### src/rtl/energy_pkg.sv
// Shared types and defaults for the energy manager input path.
package energy_pkg;

  localparam int DEFAULT_DEBOUNCE_CYCLES = 250000;  // 10 ms at 25 MHz
  localparam int DEFAULT_SYNC_STAGES     = 2;

  typedef enum logic {
    BATT_FULL = 1'b0,
    BATT_LOW  = 1'b1
  } batt_state_t;

  // One-hot demand word: bit 2 = HIGH, bit 1 = LOW, bit 0 = IDLE.
  typedef enum logic [2:0] {
    DEMAND_IDLE = 3'b001,
    DEMAND_LOW  = 3'b010,
    DEMAND_HIGH = 3'b100
  } demand_t;

  // Priority decode HIGH > LOW > IDLE; an all-zero input falls through to IDLE.
  function automatic demand_t decode_demand(input logic high, input logic low);
    if (high)     return DEMAND_HIGH;
    else if (low) return DEMAND_LOW;
    else          return DEMAND_IDLE;
  endfunction

  // True when more than one of the three demand lines is asserted.
  function automatic logic multi_demand(input logic low, input logic high, input logic idle);
    return ({1'b0, low} + {1'b0, high} + {1'b0, idle}) > 2'd1;
  endfunction

endpackage

### src/rtl/debounce_sync.sv
// One input channel: multi-flop synchronizer followed by a stable-count debouncer.
module debounce_sync
  import energy_pkg::*;
#(
  parameter int   DEBOUNCE_CYCLES = DEFAULT_DEBOUNCE_CYCLES,
  parameter int   SYNC_STAGES     = DEFAULT_SYNC_STAGES,
  parameter logic RESET_LEVEL     = 1'b0
) (
  input  logic clk,
  input  logic reset,
  input  logic raw,
  output logic stable,
  output logic fell
);

  localparam int              CNT_W   = $clog2(DEBOUNCE_CYCLES + 1);
  localparam logic [CNT_W-1:0] CNT_MAX = CNT_W'(DEBOUNCE_CYCLES - 1);

  logic [SYNC_STAGES-1:0] sync_q;
  logic [CNT_W-1:0]       cnt;
  logic                   s;

  assign s = sync_q[SYNC_STAGES-1];

  // Synchronizer chain; resets to the idle level so no false edge appears after reset.
  always_ff @(posedge clk) begin
    // NOTE: non-blocking assignments keep every flop sampling the pre-edge value,
    // which is what makes this a shift chain rather than a single wire.
    if (reset) sync_q <= {SYNC_STAGES{RESET_LEVEL}};
    else       sync_q <= {sync_q[SYNC_STAGES-2:0], raw};
  end

  // Accept a new level only after DEBOUNCE_CYCLES consecutive mismatching samples.
  always_ff @(posedge clk) begin
    if (reset) begin
      stable <= RESET_LEVEL;
      cnt    <= '0;
      fell   <= 1'b0;
    end else begin
      fell <= 1'b0;
      if (s == stable) begin
        cnt <= '0;
      end else if (cnt == CNT_MAX) begin
        stable <= s;
        cnt    <= '0;
        fell   <= stable & ~s;
      end else begin
        cnt <= cnt + 1'b1;
      end
    end
  end

endmodule

### src/rtl/energy_input_conditioner.sv
// Conditions raw GPIO for the energy manager: debounced demand decode, brake, battery toggle.
module energy_input_conditioner
  import energy_pkg::*;
#(
  parameter int DEBOUNCE_CYCLES = DEFAULT_DEBOUNCE_CYCLES,
  parameter int SYNC_STAGES     = DEFAULT_SYNC_STAGES
) (
  input  logic clk,
  input  logic reset,
  input  logic raw_demand_low,
  input  logic raw_demand_high,
  input  logic raw_idle,
  input  logic raw_braking,
  input  logic raw_battery_btn,
  output logic p_demand_low,
  output logic p_demand_high,
  output logic p_idle,
  output logic is_braking,
  output logic battery_low,
  output logic battery_high,
  output logic battery_full,
  output logic demand_fault,
  output logic battery_event
);

  logic stable_low, stable_high, stable_idle, stable_braking;
  logic btn_fell;
  logic [3:0] unused_fell;
  logic       unused_btn_stable;

  demand_t     demand_q;
  batt_state_t state_q, state_d;
  logic        event_d;

  debounce_sync #(.DEBOUNCE_CYCLES(DEBOUNCE_CYCLES), .SYNC_STAGES(SYNC_STAGES), .RESET_LEVEL(1'b0))
    u_low   (.clk(clk), .reset(reset), .raw(raw_demand_low),  .stable(stable_low),     .fell(unused_fell[0]));
  debounce_sync #(.DEBOUNCE_CYCLES(DEBOUNCE_CYCLES), .SYNC_STAGES(SYNC_STAGES), .RESET_LEVEL(1'b0))
    u_high  (.clk(clk), .reset(reset), .raw(raw_demand_high), .stable(stable_high),    .fell(unused_fell[1]));
  debounce_sync #(.DEBOUNCE_CYCLES(DEBOUNCE_CYCLES), .SYNC_STAGES(SYNC_STAGES), .RESET_LEVEL(1'b0))
    u_idle  (.clk(clk), .reset(reset), .raw(raw_idle),        .stable(stable_idle),    .fell(unused_fell[2]));
  debounce_sync #(.DEBOUNCE_CYCLES(DEBOUNCE_CYCLES), .SYNC_STAGES(SYNC_STAGES), .RESET_LEVEL(1'b0))
    u_brake (.clk(clk), .reset(reset), .raw(raw_braking),     .stable(stable_braking), .fell(unused_fell[3]));
  // Button is active low, so its idle level is 1 and a press is a falling edge.
  debounce_sync #(.DEBOUNCE_CYCLES(DEBOUNCE_CYCLES), .SYNC_STAGES(SYNC_STAGES), .RESET_LEVEL(1'b1))
    u_btn   (.clk(clk), .reset(reset), .raw(raw_battery_btn), .stable(unused_btn_stable), .fell(btn_fell));

  // Registered demand decode, fault flag and brake so the FSM sees glitch-free levels.
  always_ff @(posedge clk) begin
    if (reset) begin
      demand_q     <= DEMAND_IDLE;
      demand_fault <= 1'b0;
      is_braking   <= 1'b0;
    end else begin
      demand_q     <= decode_demand(stable_high, stable_low);
      demand_fault <= multi_demand(stable_low, stable_high, stable_idle);
      is_braking   <= stable_braking;
    end
  end

  assign p_demand_high = demand_q[2];
  assign p_demand_low  = demand_q[1];
  assign p_idle        = demand_q[0];

  // Battery next state: each debounced press toggles FULL <-> LOW.
  always_comb begin
    // NOTE: defaults first so every path assigns every signal and no latch is inferred.
    state_d = state_q;
    event_d = 1'b0;
    if (btn_fell) begin
      state_d = (state_q == BATT_FULL) ? BATT_LOW : BATT_FULL;
      event_d = 1'b1;
    end
  end

  // Battery state register; the event pulse is registered alongside so both appear together.
  always_ff @(posedge clk) begin
    if (reset) begin
      state_q       <= BATT_FULL;
      battery_event <= 1'b0;
    end else begin
      state_q       <= state_d;
      battery_event <= event_d;
    end
  end

  assign battery_low  = (state_q == BATT_LOW);
  assign battery_high = (state_q == BATT_FULL);
  assign battery_full = battery_high;

endmodule
### config.mk
export PLATFORM = ihp-sg13g2
export DESIGN_NAME = energy_input_conditioner
export DESIGN_NICKNAME = d
export VERILOG_FILES = /design/src/rtl/energy_pkg.sv /design/src/rtl/debounce_sync.sv /design/src/rtl/energy_input_conditioner.sv
export SDC_FILE = /design/constraint.sdc
export NUM_CORES = 1
export LEC_CHECK = 0
export ABC_AREA = 1
export CAP_MARGIN = 40
export CORE_ASPECT_RATIO = 0.75
export CORE_MARGIN = 20
export CORE_UTILIZATION = 43
export CTS_CLUSTER_SIZE = 6
export DETAILED_ROUTE_END_ITERATION = 6
export DONT_BUFFER_PORTS = 1
export PLACE_DENSITY = 0.68
export REMOVE_ABC_BUFFERS = 1
export SLEW_MARGIN = 20
export SYNTH_ARGS = -nofsm -noshare
export SYNTH_HDL_FRONTEND = slang
export SYNTH_HIERARCHICAL = 1
export SYNTH_SLANG_ARGS = --single-unit
### constraint.sdc
create_clock -name clk -period 2.21 [get_ports clk]
set_clock_uncertainty 0.15 [all_clocks]
set_input_delay 0.442 -clock clk [delete_from_list [all_inputs] [get_ports clk]]
set_output_delay 0.442 -clock clk [all_outputs]
set_load 0.005 [all_outputs]
==> run metrics, run 1 <==
status=finished, violations left; failing checks=fanout limit; Post-DP Area=around 0.010 sq mm; P_sw=between 800 and 900 uW; Placer Congestion=between 0.4 and 0.5; Tcrit/Tclk final=86.5%; WS Path Type=flop to flop; clock slew at reported path FFs=0.02 ns; critical path startpoint category=flop; syn avg cell area=about 17 sq um; layout overhead on the synthesized area=26.9%; top layer in use=Metal5; hold slack=roughly 0.016 ns; Metal4 WL post-DR=approximately 74 um; Starting DRT DRC Count=106; Hold WC Path Type=input pin to flop; Int Power=between 4000 and 5000 uW; static leakage=about 0.65 uW; Antenna Nets Post-Route=0; Combinational Power Share=less than 1%; core box area=around 0.021 sq mm; most frequent cells in the layout=dfrbpq_1, tiehi, nor2_1; Finish-stage setup viols=0; Buffers on Ports=0; total power=a little under 6000 uW; DR pass1 iterations=4; pwr dens=485 mW/mm^2; die area=around 0.036 sq mm; worst slew pin tran=0.284 ns; Final nets=between 700 and 800; antenna violations before repair=0; CTS Sinks=around 110; Final Instance Area=approximately 0.012 sq mm; Ys Warns=8; Congestion Overflow GR=0; critical path data required time=2.31 ns; vias per cell=around 5.0; H-tree depth=5; DR DRC count=0; layout cell share with drive strength beyond 1=14.7%; DR vias=around 3800; CTS max path bufs=3; row cnt=33; IO Pins=16; Peak VDD IR=~4.1 mV; number of global-route vias before repair=3876; post-CTS setup buffer count=0; sw frac=about 15%; fmax=roughly 0.52 GHz; Arrival @ worst endpoint=roughly 2.0 ns; Num CTS Buffers=between 40 and 50; Syn Std Cell Area=between 0.009 and 0.01 sq mm; Well-Tap Cells=0; GRT Overall Usage=roughly 5.2%; crit path capture type=flop; Root Driver=buf_8; die span in y=168 um; Die Span X=~210 um; WL final=13.0 mm; Rel. slew slack=approximately nine tenths; pins over their fanout limit=1; # diodes=0; HPWL after detailed placement=around 9 mm; max-cap violations=0; post-cts hold buffer count=2; largest net degree at the start of global routing=17; first-pass GRT wire length=about 22 mm; Final Hold Fails=0; sequential group share of total power=a little under half; Clk pwr share=about half; Clock Latency Late Sink=about 0.36 ns; CTS tree=done; final setup TNS=0 ns; Routed Metal2 length=7.34 mm; post-cts repair resize count=0; critical-path maximum fanout=5; Min Clock Period, post-route=between 1.5 and 2 ns; starting density of the core=roughly 44%; Pins Over Slew Limit=0; RSZ-0062 raised after global routing=false; DR WL/cell=17.4 um; Metal3 wire length=between 5 and 6 mm; Synth Instances=between 500 and 600
[layer usage]
layer,track usage [%],up-vias
Metal1,-,2151
Metal2,12.8,1572
Metal3,8.51,31
Metal4,0,2
Metal5,0,-
[critical path: stages, from the launching register on]
cell,delay (ns)
dfrbpq_1,0.23
inv_8,0.04
nor3_2,0.17
nand4_1,0.23
nor3_2,0.19
nand4_1,0.30
nor3_2,0.20
nand3_1,0.15
nand2b_2,0.05
nor2b_2,0.09
[sequential cells by signal, summed over array words and instances (netlist names)]
register	count
u_brake/stable	1
is_braking	1
u_idle/sync_q	2
u_brake/sync_q	2
u_btn/sync_q	2
u_btn/cnt	18
u_btn/fell	1
u_high/sync_q	2
u_low/stable	1
u_low/cnt	18
u_brake/cnt	18
u_high/cnt	18
demand_q	3
demand_fault	1
u_btn/stable	1
battery_event	1
battery_low	1
u_low/sync_q	2
u_idle/stable	1
u_high/stable	1
u_idle/cnt	18
[final cells by class]
type | count | area (sq um)
multi-input combinational | 357 | 3300
sequential | 113 | 5540
fill | 1164 | 9340
clock inverter | 15 | 81.6
inverter | 81 | 513
timing repair buffer | 20 | 218
tie | 113 | 820
clock buffer | 49 | 1500
[final timing paths]
check | start | to | slack (ns) | depth (start not counted)
worst max-delay path | u_idle/cnt[2] | u_idle/cnt[17] | 0.30 | 9
worst max register to register | u_idle/cnt[2] | u_idle/cnt[17] | 0.30 | 9
worst min-delay path | reset | u_btn/fell | 0.02 | 1
worst min register to register | u_idle/sync_q[0] | u_idle/sync_q[1] | 0.11 | 1
[power groups by stage]
stage                     registers, uW  clock network (uW)  logic, uW
after floorplan                    2800                   0       32.8
final                              2780                2970       54.5
after global routing               2780                3130       64.2
after global placement             2800                   0       37.6
after detailed placement           2800                   0       38.1
after CTS                          2780                3010       44.2
[through the flow]
| step | instances | util, % | setup WS (ns) |
|---|---|---|---|
| 2_1_floorplan | 664 | - | 0.644 |
| 3_3_place_gp | 674 | 48.1 | 0.460 |
| 3_5_place_dp | 674 | 48.1 | 0.426 |
| 4_1_cts | 740 | 55.7 | 0.305 |
| 5_1_grt | 748 | 56.2 | 0.106 |
| 6_report | 748 | 56.2 | 0.298 |
(Power assumes the default switching activity.)
==> inputs of run 2 (changes only) <==
==> constraint.sdc (replaced) <==
create_clock -name clk -period 2.1 [get_ports clk]
set_clock_uncertainty 0.15 [all_clocks]
set_input_delay 0.42 -clock clk [delete_from_list [all_inputs] [get_ports clk]]
set_output_delay 0.42 -clock clk [all_outputs]
set_load 0.005 [all_outputs]
==> run 2 against run 1 <==
Effect of this change:
- the flow still finishes with violations (fanout limit)
- non-clock buffer count stayed put
- highest routed layer is now Metal4
- clock power up 6%
- via count up 0.91%
- flip-flop and latch count is the same
- hold slack improved by 0.019 ns
- sequential share of layout area stayed put
- routed wire length up 2.3%
- maximum frequency grew 4.4%
==> run metrics, run 2 (same netlist as run 1, synthesis figures left out) <==
Num CTS Buffers=49 (unchanged); status=finished, violations left (unchanged); sw frac=14.9% (was 14.7%); post-CTS setup buffer count=0 (unchanged); Storage cell area=0.00554 sq mm (unchanged); DR WL/cell=17.8 um (was 17.4 um); Clock Latency Late Sink=0.36 ns (about the same); row cnt=33 (unchanged); hold slack=0.0350 ns (was 0.0163 ns); Arrival @ worst endpoint=1.93 ns (was 2.01 ns); Congestion Overflow GR=0 (unchanged); Setup WS post-layout=0.269 ns (was 0.298 ns); largest net degree at the start of global routing=17 (unchanged); layout cell share with drive strength beyond 1=14.7% (unchanged); CTS Sinks=113 (unchanged); Metal4 WL post-DR=68 um (was 74 um); static leakage=0.648 uW (was 0.649 uW); GRT Overall Usage=5.27% (was 5.21%); P_sw=914 uW (was 855 uW); most frequent cells in the layout=dfrbpq_1, tiehi, nor2_1 (unchanged); Tcrit/Tclk final=87.2% (was 86.5%); first-pass GRT wire length=22.5 mm (was 21.9 mm); layout overhead on the synthesized area=26.9% (unchanged); final setup TNS=0 ns (unchanged); HPWL after detailed placement=8.83 mm (was 8.94 mm); Pins Over Slew Limit=0 (unchanged); dpl ws=0.305 ns (was 0.426 ns); H-tree depth=5 (unchanged); Root Driver=buf_8 (unchanged); critical path data required time=2.19 ns (was 2.31 ns); Routed Metal2 length=7.59 mm (was 7.34 mm); vias per cell=5.07 (was 5.02); Rel. slew slack=89.1% (was 88.7%); WS Path Type=flop to flop (unchanged); Int Power=5210 uW (was 4950 uW); die area=0.0355 sq mm (unchanged); Hold WC Path Type=input pin to flop (unchanged); critical path startpoint category=flop (unchanged); Multi-input gate area=0.00330 sq mm (unchanged); Peak VDD IR=7.03 mV (was 4.06 mV); post-cts repair resize count=0 (unchanged); Clk pwr share=51.3% (was 51.2%); # diodes=0 (unchanged); fillers=1170 (was 1164); RSZ-0062 raised after global routing=false (unchanged); clock slew at reported path FFs=0.02 ns (about the same); post-cts hold buffer count=7 (was 2); DR DRC count=0 (unchanged); Final nets=742 (unchanged); Combinational Power Share=0.9% (about the same); core box area=0.0213 sq mm (unchanged); Antenna Nets Post-Route=0 (unchanged); Starting DRT DRC Count=115 (was 106); Finish-stage setup viols=0 (unchanged); DR vias=3790 (was 3756); Buffers on Ports=0 (unchanged); Min Clock Period, post-route=1.83 ns (was 1.91 ns); die span in y=168 um (unchanged); Placer Congestion=0.470 (unchanged); failing checks=fanout limit (unchanged); Well-Tap Cells=0 (unchanged); DR pass1 iterations=5 (was 4); Die Span X=211 um (unchanged); Metal3 wire length=5.67 mm (was 5.61 mm); CTS tree=done (unchanged); pwr dens=511 mW/mm^2 (was 485 mW/mm^2); WL final=13.3 mm (was 13.0 mm); CTS max path bufs=3 (unchanged); pins over their fanout limit=1 (unchanged); worst slew pin tran=0.274 ns (was 0.284 ns); fmax=0.546 GHz (was 0.523 GHz); critical-path maximum fanout=5 (unchanged); max-cap violations=0 (unchanged); number of global-route vias before repair=3957 (was 3876); Final Hold Fails=0 (unchanged); antenna violations before repair=0 (unchanged); top layer in use=Metal4 (was Metal5); starting density of the core=44.3% (unchanged); sequential group share of total power=47.7% (was 47.9%); crit path capture type=flop (unchanged); IO Pins=16 (unchanged)
run 2: layer usage:
metal | up-vias | GRT usage (%)
Metal1 | 2154 | -
Metal2 | 1606 | 13.0
Metal3 | 30 | 8.60
Metal4 | 0 | 0
Metal5 | - | 0
run 2: worst max-delay path, cell delays in order (launching register included):
cell and delay (ns):
dfrbpq_1 0.23, inv_8 0.04, nor3_2 0.17, nand4_1 0.22, nor3_2 0.18, nand4_1 0.24
nor3_2 0.19, nand3_1 0.15, nand2b_2 0.05, nor2b_2 0.09
run 2: stage by stage:
stage	instances	total power, uW	util [%]	cell area [sq um]
after floorplan	664	2980	-	10200
after global placement	674	2990	48.1	10200
after detailed placement	674	2990	48.1	10200
after CTS	745	6150	56.0	11900
after global routing	748	6280	56.2	12000
final	748	6130	56.2	12000
run 2: cell type report:
| cell class | count | share of cell area, % |
|---|---|---|
| multi-input combinational | 357 | 27.6 |
| inverter | 81 | 4.29 |
| tie | 113 | 6.85 |
| sequential | 113 | 46.2 |
| timing repair buffer | 20 | 1.82 |
| clock buffer | 49 | 12.6 |
| clock inverter | 15 | 0.682 |
run 2: power groups by stage:
| stage | clock, uW | sequential, uW | combinational, uW |
|---|---|---|---|
| floorplan | 0 | 2950 | 34.5 |
| global placement | 0 | 2950 | 39.6 |
| CTS | 3180 | 2920 | 52.5 |
| detailed placement | 0 | 2950 | 40.2 |
| finish | 3140 | 2920 | 57.5 |
| global route | 3290 | 2920 | 67.8 |
run 2: final timing paths:
kind | start | end | slack (ns) | depth (start not counted)
hold / removal | reset | demand_q[0] | 0.03 | 2
setup reg to reg | u_idle/cnt[2] | u_idle/cnt[17] | 0.27 | 9
hold reg to reg | u_low/sync_q[0] | u_low/sync_q[1] | 0.11 | 1
setup / recovery | u_idle/cnt[2] | u_idle/cnt[17] | 0.27 | 9
==> inputs of run 3 (changes only) <==
--- a/config.mk
+++ b/config.mk
@@ -8,12 +8,12 @@
 export ABC_AREA = 1
 export CAP_MARGIN = 40
 export CORE_ASPECT_RATIO = 0.75
-export CORE_MARGIN = 20
 export CORE_UTILIZATION = 43
 export CTS_CLUSTER_SIZE = 6
 export DETAILED_ROUTE_END_ITERATION = 6
 export DONT_BUFFER_PORTS = 1
 export PLACE_DENSITY = 0.68
+export RECOVER_POWER = 25
 export REMOVE_ABC_BUFFERS = 1
 export SLEW_MARGIN = 20
 export SYNTH_ARGS = -nofsm -noshare
==> run 3 against run 2 <==
Effect of this change:
- the run still ends with fanout limit unresolved
- routed wire length down 1.8%
- cell count down 0.27%
- count of clock-buffer cells in the layout unchanged
- total power down 0.29%
- flip-flop and latch count unchanged
- sequential power about the same
- worst setup slack worse by 0.031 ns
- global-route usage up 0.32 points
- sequential share of layout area up 0.16 points
- hold slack worse by 0.012 ns
- critical endpoint unchanged
- critical path depth unchanged
==> run metrics, run 3 (same netlist as run 1, synthesis figures left out) <==
first-pass GRT wire length=22.4 mm (was 22.5 mm); largest net degree at the start of global routing=18 (was 17); HPWL after detailed placement=8.88 mm (was 8.83 mm); pwr dens=512 mW/mm^2 (was 511 mW/mm^2); DR vias=3795 (was 3790); RSZ-0062 raised after global routing=false (unchanged); critical path data required time=2.19 ns (about the same); DR pass1 iterations=4 (was 5); post-CTS setup buffer count=0 (unchanged); Pins Over Slew Limit=0 (unchanged); H-tree depth=5 (unchanged); Starting DRT DRC Count=146 (was 115); pins over their fanout limit=1 (unchanged); global-route track usage on Metal2=13.6% (was 13.0%); Final Hold Fails=0 (unchanged); Buffers on Ports=0 (unchanged); final setup TNS=0 ns (unchanged); gr busiest metal=Metal2 (unchanged); starting density of the core=44.4% (was 44.3%); clock slew at reported path FFs=0.02 ns (about the same); die area=0.0337 sq mm (was 0.0355 sq mm); fillers=1142 (was 1170); Num CTS Buffers=49 (unchanged); WS Path Type=flop to flop (unchanged); Min Clock Period, post-route=1.86 ns (was 1.83 ns); # diodes=0 (unchanged); Antenna Nets Post-Route=0 (unchanged); max-cap violations=0 (unchanged); die span in y=163 um (was 168 um); post-cts repair resize count=0 (unchanged); Clock Latency Late Sink=0.36 ns (about the same); Multi-input gate area=0.00330 sq mm (about the same); IO Pins=16 (unchanged); total power=6110 uW (was 6130 uW); antenna violations before repair=0 (unchanged); crit path capture type=flop (unchanged); post-cts hold buffer count=5 (was 7); GRT Overall Usage=5.58% (was 5.27%); layout overhead on the synthesized area=26.4% (was 26.9%); Final nets=740 (was 742); row cnt=33 (unchanged); Rel. slew slack=90.3% (was 89.1%); critical path startpoint category=flop (unchanged); Final Instance Area=0.0119 sq mm (was 0.0120 sq mm); grt Metal4 use=0% (unchanged); Storage cell area=0.00554 sq mm (unchanged); layout cell share with drive strength beyond 1=14.5% (was 14.7%); fmax=0.537 GHz (was 0.546 GHz); CTS Sinks=113 (unchanged); Peak VDD IR=11.9 mV (was 7.03 mV); Die Span X=206 um (was 211 um); Well-Tap Cells=0 (unchanged); Arrival @ worst endpoint=1.96 ns (was 1.93 ns); CTS tree=done (unchanged); vias per cell=5.09 (was 5.07); static leakage=0.652 uW (was 0.648 uW); Hold WC Path Type=input pin to flop (unchanged); failing checks=fanout limit (unchanged); WL final=13.1 mm (was 13.3 mm); Post-DP Area=0.0102 sq mm (unchanged); worst slew pin tran=0.244 ns (was 0.274 ns); Placer Congestion=0.465 (was 0.470); DR DRC count=0 (unchanged); hold slack=0.0230 ns (was 0.0350 ns); CTS max path bufs=3 (unchanged); status=finished, violations left (unchanged); DR WL/cell=17.5 um (was 17.8 um); Congestion Overflow GR=0 (unchanged); Tcrit/Tclk final=88.7% (was 87.2%); Finish-stage setup viols=0 (unchanged); Root Driver=buf_8 (unchanged); GR Util Metal3=9.18% (was 8.60%); critical-path maximum fanout=5 (unchanged); most frequent cells in the layout=dfrbpq_1, tiehi, nor2_1 (unchanged); core box area=0.0213 sq mm (about the same); number of global-route vias before repair=4005 (was 3957)
run 3: layout make-up:
cell class | count | area share (%)
flip-flops and latches | 113 | 46.4
multi-input cells | 357 | 27.7
clock buffers | 49 | 12.6
tie cells | 113 | 6.87
inverters | 81 | 4.26
repair buffers | 18 | 1.55
clock inverters | 15 | 0.684
run 3: stage by stage:
stage / utilization (%) / instances / setup WS (ns)
floorplan: - / 664 / 0.534
global placement: 48.2 / 674 / 0.352
detailed placement: 48.2 / 674 / 0.289
CTS: 56.0 / 743 / 0.231
global route: 56.2 / 746 / 0.0507
finish: 56.2 / 746 / 0.237
run 3: metal layers:
| layer | vias up | routed length [um] |
|---|---|---|
| Metal3 | 43 | 5880 |
| Metal1 | 2151 | - |
| Metal4 | 0 | 171 |
| Metal5 | - | 0 |
| Metal2 | 1601 | 7040 |
run 3: power breakdown:
| group | internal [uW] | switching [uW] |
|---|---|---|
| registers | 2920 | 3.80 |
| logic | 15.1 | 40.1 |
| clock network | 2270 | 855 |
run 3: worst paths after layout:
kind | startpoint | endpoint | slack (ns) | cells past startpoint
max reg2reg | u_idle/cnt[2] | u_idle/cnt[17] | 0.24 | 9
min | raw_battery_btn | u_btn/sync_q[0] | 0.02 | 1
min reg2reg | u_brake/sync_q[0] | u_brake/sync_q[1] | 0.10 | 1
max | u_idle/cnt[2] | u_idle/cnt[17] | 0.24 | 9
run 3: critical path, stage by stage (launching register included):
cell and delay, ns:
dfrbpq_1 0.23, inv_8 0.04, nor3_2 0.17, nand4_1 0.23, nor3_2 0.18, nand4_1 0.26, nor3_2 0.18, nand3_1 0.16
nand2b_2 0.05, nor2b_2 0.09
